`src/rtl/node_issue_scheduler_pkg.sv`:
```
// Shared types and parameters for the E-node issue path.
//   FRAMES_PER_NODE : default reservation-station frame count per E-node
//   sched_state_e   : issue scheduler FSM state encoding
package node_issue_scheduler_pkg;

  localparam int FRAMES_PER_NODE = 8;

  typedef enum logic [1:0] {
    ST_IDLE  = 2'd0,
    ST_OFFER = 2'd1,
    ST_BUSY  = 2'd2
  } sched_state_e;

endpackage

```
`src/rtl/rr_pick_first.sv`:
```
// Round-robin first-set pick: returns the first set bit of vec at or after
// ptr, wrapping from N-1 to 0. N must be a power of two.
//   vec   : request vector
//   ptr   : starting priority position
//   idx   : index of the winning bit (0 when none)
//   found : any bit of vec set
module rr_pick_first #(
  parameter  int N  = 8,
  localparam int IW = $clog2(N)
) (
  input  logic [N-1:0]  vec,
  input  logic [IW-1:0] ptr,
  output logic [IW-1:0] idx,
  output logic          found
);

  logic [IW-1:0] pos;

  // Walk offsets from farthest to nearest so the nearest hit is written last.
  always_comb begin
    idx   = '0;
    found = 1'b0;
    pos   = '0;
    for (int i = N - 1; i >= 0; i--) begin
      pos = ptr + IW'(i);
      if (vec[pos]) begin
        idx   = pos;
        found = 1'b1;
      end
    end
  end

endmodule

```
`src/rtl/node_issue_scheduler.sv`:
```
// Per-E-node issue scheduler: picks a fire-ready reservation-station frame
// round-robin, offers it to the ALU with a valid/ready handshake, and holds
// off further offers while a multi-cycle op occupies the ALU.
//   clk, rst_n    : clock, synchronous active-low reset
//   ready_vec     : per-frame fire-ready
//   frame_en      : frames owned by the active partition
//   issue_valid   : offer pending; issue_frame is the offered frame
//   issue_ready   : ALU accepts; issue_lat is its occupancy (0 means 1)
//   fired_clr     : one-hot clear of the issued frame's operands (comb)
//   flush         : flush frames in flush_mask
//   issue_count   : saturating count of accepted issues
module node_issue_scheduler
  import node_issue_scheduler_pkg::*;
#(
  parameter  int FRAMES = FRAMES_PER_NODE,
  parameter  int LAT_W  = 4,
  localparam int FW     = $clog2(FRAMES)
) (
  input  logic              clk,
  input  logic              rst_n,
  input  logic [FRAMES-1:0] ready_vec,
  input  logic [FRAMES-1:0] frame_en,
  output logic              issue_valid,
  output logic [FW-1:0]     issue_frame,
  input  logic              issue_ready,
  input  logic [LAT_W-1:0]  issue_lat,
  output logic [FRAMES-1:0] fired_clr,
  input  logic              flush,
  input  logic [FRAMES-1:0] flush_mask,
  output logic [15:0]       issue_count
);

  sched_state_e      state_q, state_d;
  logic [FW-1:0]     rr_ptr_q, rr_ptr_d;
  logic [FW-1:0]     frame_q, frame_d;
  logic [LAT_W-1:0]  busy_cnt_q, busy_cnt_d;
  logic [15:0]       count_q, count_d;

  logic [FRAMES-1:0] cand, cand_rest, frame_oh;
  logic [FW-1:0]     pick_idx, rest_idx, next_ptr;
  logic              pick_found, rest_found, hs;
  logic [LAT_W-1:0]  lat_eff;

  always_comb begin
    cand      = ready_vec & frame_en & ~(flush ? flush_mask : '0);
    frame_oh  = FRAMES'(1) << frame_q;
    cand_rest = cand & ~frame_oh;
    next_ptr  = frame_q + FW'(1);
    lat_eff   = (issue_lat == '0) ? LAT_W'(1) : issue_lat;
  end

  // Fresh pick from IDLE uses the stored pointer.
  rr_pick_first #(.N(FRAMES)) u_pick (
    .vec(cand), .ptr(rr_ptr_q), .idx(pick_idx), .found(pick_found)
  );

  // Back-to-back pick uses the pointer as it will be after this handshake;
  // the granted frame is excluded so it cannot be re-offered immediately.
  rr_pick_first #(.N(FRAMES)) u_pick_next (
    .vec(cand_rest), .ptr(next_ptr), .idx(rest_idx), .found(rest_found)
  );

  // Gating on cand[frame] makes a flush of the offered frame (or a dropped
  // ready/enable bit) win over issue_ready.
  assign hs = rst_n && (state_q == ST_OFFER) && issue_ready && cand[frame_q];

  always_comb begin
    state_d    = state_q;
    rr_ptr_d   = rr_ptr_q;
    frame_d    = frame_q;
    busy_cnt_d = busy_cnt_q;
    count_d    = count_q;
    case (state_q)
      ST_IDLE: begin
        if (pick_found) begin
          frame_d = pick_idx;
          state_d = ST_OFFER;
        end
      end
      ST_OFFER: begin
        if (hs) begin
          rr_ptr_d = next_ptr;
          count_d  = (count_q == 16'hFFFF) ? count_q : count_q + 16'd1;
          if (lat_eff == LAT_W'(1)) begin
            if (rest_found) frame_d = rest_idx;
            else            state_d = ST_IDLE;
          end else begin
            busy_cnt_d = lat_eff - LAT_W'(1);
            state_d    = ST_BUSY;
          end
        end else if (!cand[frame_q]) begin
          state_d = ST_IDLE;
        end
      end
      ST_BUSY: begin
        busy_cnt_d = busy_cnt_q - LAT_W'(1);
        if (busy_cnt_q <= LAT_W'(1)) begin
          busy_cnt_d = '0;
          state_d    = ST_IDLE;
        end
      end
      default: state_d = ST_IDLE;
    endcase
  end

  always_ff @(posedge clk) begin
    if (!rst_n) begin
      state_q    <= ST_IDLE;
      rr_ptr_q   <= '0;
      frame_q    <= '0;
      busy_cnt_q <= '0;
      count_q    <= '0;
    end else begin
      state_q    <= state_d;
      rr_ptr_q   <= rr_ptr_d;
      frame_q    <= frame_d;
      busy_cnt_q <= busy_cnt_d;
      count_q    <= count_d;
    end
  end

  assign issue_valid = (state_q == ST_OFFER);
  assign issue_frame = frame_q;
  assign issue_count = count_q;
  assign fired_clr   = hs ? frame_oh : '0;

endmodule

```
`config.mk`:
```
export PLATFORM = asap7
export DESIGN_NAME = node_issue_scheduler
export DESIGN_NICKNAME = d
export VERILOG_FILES = /design/src/rtl/node_issue_scheduler_pkg.sv /design/src/rtl/rr_pick_first.sv /design/src/rtl/node_issue_scheduler.sv
export SDC_FILE = /design/constraint.sdc
export NUM_CORES = 1
export LEC_CHECK = 0
export BUFFER_PORTS_ARGS = -buffer_cell BUFx2_ASAP7_75t_R
export CORE_MARGIN = 1.2
export CORE_UTILIZATION = 55
export CORNER = TC
export CTS_BUF_LIST = BUFx16f_ASAP7_75t_R
export DETAILED_ROUTE_END_ITERATION = 6
export PLACE_DENSITY_LB_ADDON = 0.05
export SETUP_SLACK_MARGIN = 40.0
export SYNTH_ARGS = -nofsm -noshare
export SYNTH_HDL_FRONTEND = slang
export SYNTH_HIERARCHICAL = 1
export SYNTH_MINIMUM_KEEP_SIZE = 0
export SYNTH_SLANG_ARGS = --single-unit
```
`constraint.sdc`:
```
# times in ps, capacitances in fF
create_clock -name clk -period 1220 [get_ports clk]
set_input_delay 122 -clock clk [delete_from_list [all_inputs] [get_ports clk]]
set_output_delay 122 -clock clk [all_outputs]
set_load 2 [all_outputs]
```
# After elaboration in Yosys (flattened, before gate mapping)
# Index checks and enable logic that the tools add are counted.
# op_classes
n_reduce_logical	12
shifts	1
bitwise_logic	6
magnitude_cmp	18
n_addsub	18
n_eq_ne	12
n_mux	85
# ops
op	n
less-than comparator 3 x 4 -> 1 bit (second input constant)	17
2-to-1 mux 3 bit	20
binary-select mux 1 bit (select 3 bit)	17
2-to-1 mux 1 bit	33
adder 3 bit (second input constant)	8
AND 8 bit	3
adder 16 x 1 -> 16 bit (second input constant)	1
== test 16 bit (second input constant)	1
2-to-1 mux 4 bit	4
2-to-1 mux 8 bit	2
NOT 8 bit	2
adder 3 x 2 -> 3 bit (second input constant)	4
2-to-1 mux 2 bit	6
adder 3 x 1 -> 3 bit (second input constant)	3
one-hot mux 4 bit (2 select lines)	1
<< shifter 1 x 3 -> 8 bit (first input constant)	1
subtractor 4 x 1 -> 4 bit (second input constant)	2
inequality test 2 x 1 -> 1 bit (second input constant)	3
inequality test 2 bit (second input constant)	3
one-hot mux 2 bit (3 select lines)	1
one-hot mux 3 bit (2 select lines)	1
AND reduction 3 bit	2
AND reduction 5 bit	1
== test 4 x 1 -> 1 bit (second input constant)	1
other kinds (12)	15
# word_totals
input_bits	32
regBits	28

# Depth between registers and ports, before layout
# depth
ltp_word	18
mapped_depth	17

# Hierarchy
# The synthesis kept the hierarchy.
# modules_own_cells
module	area_each_um2	cells_per_inst	instances
node_issue_scheduler	31.172	280	1
rr_pick_first	13.180	127	2

# Worst setup path before layout
# No wires, ideal clock.
# synth_timing
path_type	input -> register
startpoint	input port flush
endpoint	register frame_q[2] (netlist: issue_frame[2])
required_ps	1213.2
setup_time_ps	6.8
arrival_time_ps	498.0
setup_slack_ps	715.2
stages	16
n_path_buf	2
path_cell_list	BUFx4f BUFx6f AND2x2 NOR2x1 OA21x2 NAND2x1 OA21x2 AO21x1 OAI21x1 OR4x1 OR4x1 INVx1 NOR2x1 AND4x1 OR3x1 OA211x2
# synth_between
elab_cells_between_ends	80
cone_classes	3 x eq/ne; 72 x mux; 3 x bitwise; 2 x reduce/logical
# synth_lines
element	line_no	rtl
from (decl)	node_issue_scheduler.sv:28	input logic flush,
2-to-1 mux 8 bit (*)	node_issue_scheduler.sv:45	cand = ready_vec & frame_en & ~(flush ? flush_mask : '0);
NOT 8 bit (*)	node_issue_scheduler.sv:45	
AND 8 bit (*)	node_issue_scheduler.sv:45	
named net cand[2]	node_issue_scheduler.sv:39	logic [FRAMES-1:0] cand, cand_rest, frame_oh;
AND 8 bit (*)	node_issue_scheduler.sv:47	cand_rest = cand & ~frame_oh;
named net cand_rest[2]	node_issue_scheduler.sv:39	
binary-select mux 1 bit (select 3 bit)	rr_pick_first.sv:26	if (vec[pos]) begin
2-to-1 mux 1 bit (not written as such)	rr_pick_first.sv:26	
2-to-1 mux 1 bit (7 in series)	rr_pick_first.sv:26	
2-to-1 mux 1 bit (*)	rr_pick_first.sv:26	
named net rest_found	node_issue_scheduler.sv:41	logic pick_found, rest_found, hs;
inequality test 2 x 1 -> 1 bit (no source line) (*)	n/a	
AND reduction 5 bit (no source line) (*)	n/a	
to (signal assigned)	node_issue_scheduler.sv:116	frame_q <= frame_d;
to (decl)	node_issue_scheduler.sv:35	logic [FW-1:0] frame_q, frame_d;
# The timed path passes the listed nets; every way through them passes the cells marked *. The select of a mux whose other input is x is not followed.
# A chain may end at the register's enable or synchronous reset.

# Worst setup path in the final report
# layout_timing
startpoint	register frame_q[0] (netlist: issue_frame[0])
endpoint	register frame_q[1] (netlist: issue_frame[1])
# layout_between
elab_cells_between_ends	53
cone_classes	8 x add/sub; 2 x eq/ne; 1 x shift; 38 x mux; 2 x bitwise; 2 x reduce/logical
# layout_lines
element	line_no	rtl
adder 3 x 1 -> 3 bit (*)	node_issue_scheduler.sv:48	next_ptr = frame_q + FW'(1);
named net next_ptr[1]	node_issue_scheduler.sv:40	logic [FW-1:0] pick_idx, rest_idx, next_ptr;
adder 3 bit	rr_pick_first.sv:25	pos = ptr + IW'(i);
binary-select mux 1 bit (select 3 bit)	rr_pick_first.sv:26	
2-to-1 mux 1 bit (not written as such)	rr_pick_first.sv:26	
2-to-1 mux 1 bit (7 in series)	rr_pick_first.sv:26	
2-to-1 mux 1 bit (*)	rr_pick_first.sv:26	
named net rest_found	node_issue_scheduler.sv:41	
inequality test 2 x 1 -> 1 bit (no source line) (*)	n/a	
AND reduction 5 bit (no source line) (*)	n/a	
# Marks and branches as above.

==> key figures <==
Routing
  – Vias per Instance: 7.61
  – Routed M2 length: 504 um
  – Detailed Routing Iterations Pass 1: 4
  – # DRC: 0
  – Routed wl M4: 101 um
  – Top sig layer: M5
  – DR WL M3: 642 um
  – Post-DR wirelength/cell: 1.98 um
  – Initial drt markers: 124
  – Via count: 4910
  – Final wirelength: 1280 um
  – Post-route ant nets: 0

Timing
  – Layout Skew: 1.89 ps
  – Fin crit share: 0.574
  – Unrepaired setup endpoints after global routing: false
  – Least-Margin Pin Slew: 279 ps
  – Slew Limit Fails: 0
  – Minimum clock period: 701 ps
  – Worst slew margin: 0.127
  – TNS Setup: 0 ps
  – Final setup violating endpoints: 0
  – Fin. Hold Viols: 0
  – Max Clock Freq: 1430 MHz

Place
  – RD Place Congestion: 0.596
  – I/O Buffers: 59
  – DP HPWL: 1020 um
  – Cell Count Post-Placement: 641
  – Dpl cell area: 61.1 um2

Pwr
  – Power Density: 4440 nW/um2
  – Sw Share: 0.468
  – Clock power share: 0.101
  – Comb pwr share: 0.759
  – Worst IR drop on VDD: 1.51 mV
  – Reg power frac: 0.140
  – Cell-internal power: 147 uW
  – Sw Pwr: 129 uW
  – Leak Pwr: 0.0562 uW

Status
  – Status: finished, final reports clean

Clocking
  – CTS Buf Count: 3
  – Sink Count: 28
  – Worst-path clk slew: 14 ps
  – # hold bufs at CTS: 0
  – Clock latency on the worst-skew pair: 39 ps
  – Htree depth: 1
  – Clk root buf: BUFx16f
  – Resize count post-CTS: 0
  – Clk buf depth: 2
  – CTS tree: done
  – Setup Buffers After CTS: 0

Finish
  – Post-route cell area: 62.1 um2
  – Synthesis-to-finish area growth: 7.98%
  – Nets: 604
  – Fraction of layout cells with a size suffix above 1: 0.384
  – Ant diodes: 0
  – Fillers: 593
  – Layout Cells excl Fill: 645

Global route
  – GRT Overall Usage: 0.0932
  – Grt ovf: 0
  – Largest net degree at the start of global routing: 36
  – First-pass GRT wire length: 2040 um
  – Vias in the first global route: 4486

Synthesis
  – Area contributors post-synth: DFFHQNx1, NAND2x1, OA211x2
  – Netlist Area Pre-Place: 57.5 um2
  – Area share of fa/ha/maj cells after synthesis: 0
  – Post-synth net total: 566
  – Post-synthesis sequential area ratio: 0.142
  – Gate count after technology mapping: 534
  – Compound-cell area share of the yosys netlist: 0.341
  – Netlist cell types: 41
  – Avg Inst Size Synth: 0.108 um2
  – Simple-Gate Fraction of Synth Area: 0.369
  – Area leader, netlist: DFFHQNx1
  – #FFs+latches synth: 28
  – Yosys warns: 34
  – XOR/XNOR share of the synthesized area: 0.0474
  – Main combinational cell family by area after synthesis: simple AND/OR/NAND/NOR gates
  – Synth top area share: 0.142

Setup path
  – Reg-to-Reg Start: issue_frame[0]$_SDFFE_PN0P_
  – Reg2reg end: issue_frame[1]$_SDFFE_PN0P_
  – CP Launch Type: flop
  – Worst reg2reg path depth: 14
  – WS Path Type: reg -> reg
  – FF-to-FF setup slack: 519 ps
  – Req. time, crit path: 1253 ps
  – Crit end category: flop
  – Worst Path Max Fanout: 35
  – Worst Path Arrival: 733 ps

Die
  – Die Y: 12.6 um
  – Cell Rows: 37
  – Core ar.: 101 um2
  – Initial Utilization: 0.567
  – Ports: 60
  – Die area: 159 um2
  – Chip Width: 12.6 um

Min path
  – Hold endpoint: issue_count[9]$_SDFFE_PN0P_
  – Worst Hold Class: reg -> reg
  – Worst Min Path Start: issue_count[9]$_SDFFE_PN0P_
  – Hold path depth: 1

Job
  – Max cap viols: 0
layer usage:
layer | global-route usage | up-vias
M7 | 0 | -
M1 | - | 1984
M5 | 0.0157 | 0
M2 | 0.213 | 2657
M4 | 0.0258 | 35
M3 | 0.194 | 234
M6 | 0 | 0
worst max-delay path, stage by stage, from the launching register on:
cell,delay (ps)
DFFHQNx1,123
INVx2,62
NAND2x1,27
NAND2x1,129
NOR2x1,57
XNOR2x2,46
OR3x1,27
NAND2x1,15
OR4x1,40
OR4x1,39
INVx1,11
NOR2x1,14
AND4x1,29
OR3x1,31
OA211x2,35
synthesized netlist by cell type, drive strengths merged:
library cell and number:
AO21 29, OAI21 13, AND4 6, OR2 9, NOR2 27, AO33 2, AO32 2, BUF 27
OAI22 4, DFFHQN 28, XOR2 2, AOI211 7, INV 63, AND2 40, AO221 8, AOI22 4
AOI21 13, OR5 1, OR4 18, AOI221 2, AND5 5, NAND2 53, OA21 40, OR3 37
AND3 31, XNOR2 15, AO31 2, OA33 2, NAND3 2, NOR3 2, OA211 37, AO22 3
worst max-delay path by stage:
stage | startpoint | endpoint | slack (ps) | cells past startpoint
2_1_floorplan | flush | issue_frame[2]$_SDFFE_PN0P_ | 715 | 16
3_3_place_gp | issue_frame[0]$_SDFFE_PN0P_ | issue_frame[2]$_SDFFE_PN0P_ | 547 | 14
3_5_place_dp | issue_frame[0]$_SDFFE_PN0P_ | issue_frame[0]$_SDFFE_PN0P_ | 530 | 14
4_1_cts | issue_frame[0]$_SDFFE_PN0P_ | issue_frame[1]$_SDFFE_PN0P_ | 529 | 14
5_1_grt | issue_frame[0]$_SDFFE_PN0P_ | issue_frame[1]$_SDFFE_PN0P_ | 497 | 14
6_report | issue_frame[0]$_SDFFE_PN0P_ | issue_frame[1]$_SDFFE_PN0P_ | 519 | 14
registers in the layout, indices dropped and copies added, names as in the netlist:
name,count
rr_ptr_q,3
issue_count,16
busy_cnt_q,4
state_q,2
issue_frame,3
cells by family (layout without fill, tap and decap cells):
kind of cell,after synthesis,count (layout)
buffers and inverters,90,127
XOR/XNOR,17,17
AND/OR/NAND/NOR,231,231
flip-flops,28,28
AO/OA/AOI/OAI,168,168
power groups by stage:
stage	logic (uW)	clock network (uW)	registers [uW]
after floorplan	199	0	34.5
after global routing	219	28.6	39.1
after global placement	206	0	39.3
after detailed placement	208	0	39.5
final	209	27.8	38.6
after CTS	208	27.9	38.7
layout by cell type, fill, tap and decap left out, drive strengths merged, types with 4 or more instances in the layout:
| cell type | Yosys | routed |
|---|---|---|
| AND4 | 6 | 6 |
| OR3 | 37 | 37 |
| AOI21 | 13 | 13 |
| OAI21 | 13 | 13 |
| AND3 | 31 | 31 |
| INV | 63 | 64 |
| AND2 | 40 | 40 |
| OA211 | 37 | 37 |
| AO221 | 8 | 8 |
| DFFHQN | 28 | 28 |
| BUF | 27 | 63 |
| AND5 | 5 | 5 |
| OA21 | 40 | 40 |
| AO21 | 29 | 29 |
| XNOR2 | 15 | 15 |
| AOI22 | 4 | 4 |
| NAND2 | 53 | 53 |
| OR2 | 9 | 9 |
| AOI211 | 7 | 7 |
| OAI22 | 4 | 4 |
| OR4 | 18 | 18 |
| NOR2 | 27 | 27 |
cell type report:
class,count,area [um2],area share
tap,74,2.16,0.0347
clock inverter,1,0.0729,0.00117
sequential,28,8.16,0.131
clock buffer,3,0.962,0.0155
timing repair buffer,60,4.39,0.0706
inverter,63,2.78,0.0448
multi-input combinational,416,43.6,0.702
stage by stage:
| step | utilization | setup WS, ps | hold WS, ps | power, uW |
|---|---|---|---|---|
| final | 0.613 | 519 | 56.7 | 276 |
| after global routing | 0.613 | 497 | 59.6 | 287 |
| after CTS | 0.613 | 529 | 56.6 | 275 |
| after detailed placement | 0.602 | 530 | 56.4 | 247 |
| after global placement | 0.602 | 547 | 56.0 | 245 |
| after floorplan | - | 715 | 54.1 | 234 |
(Power assumes the default switching activity.)
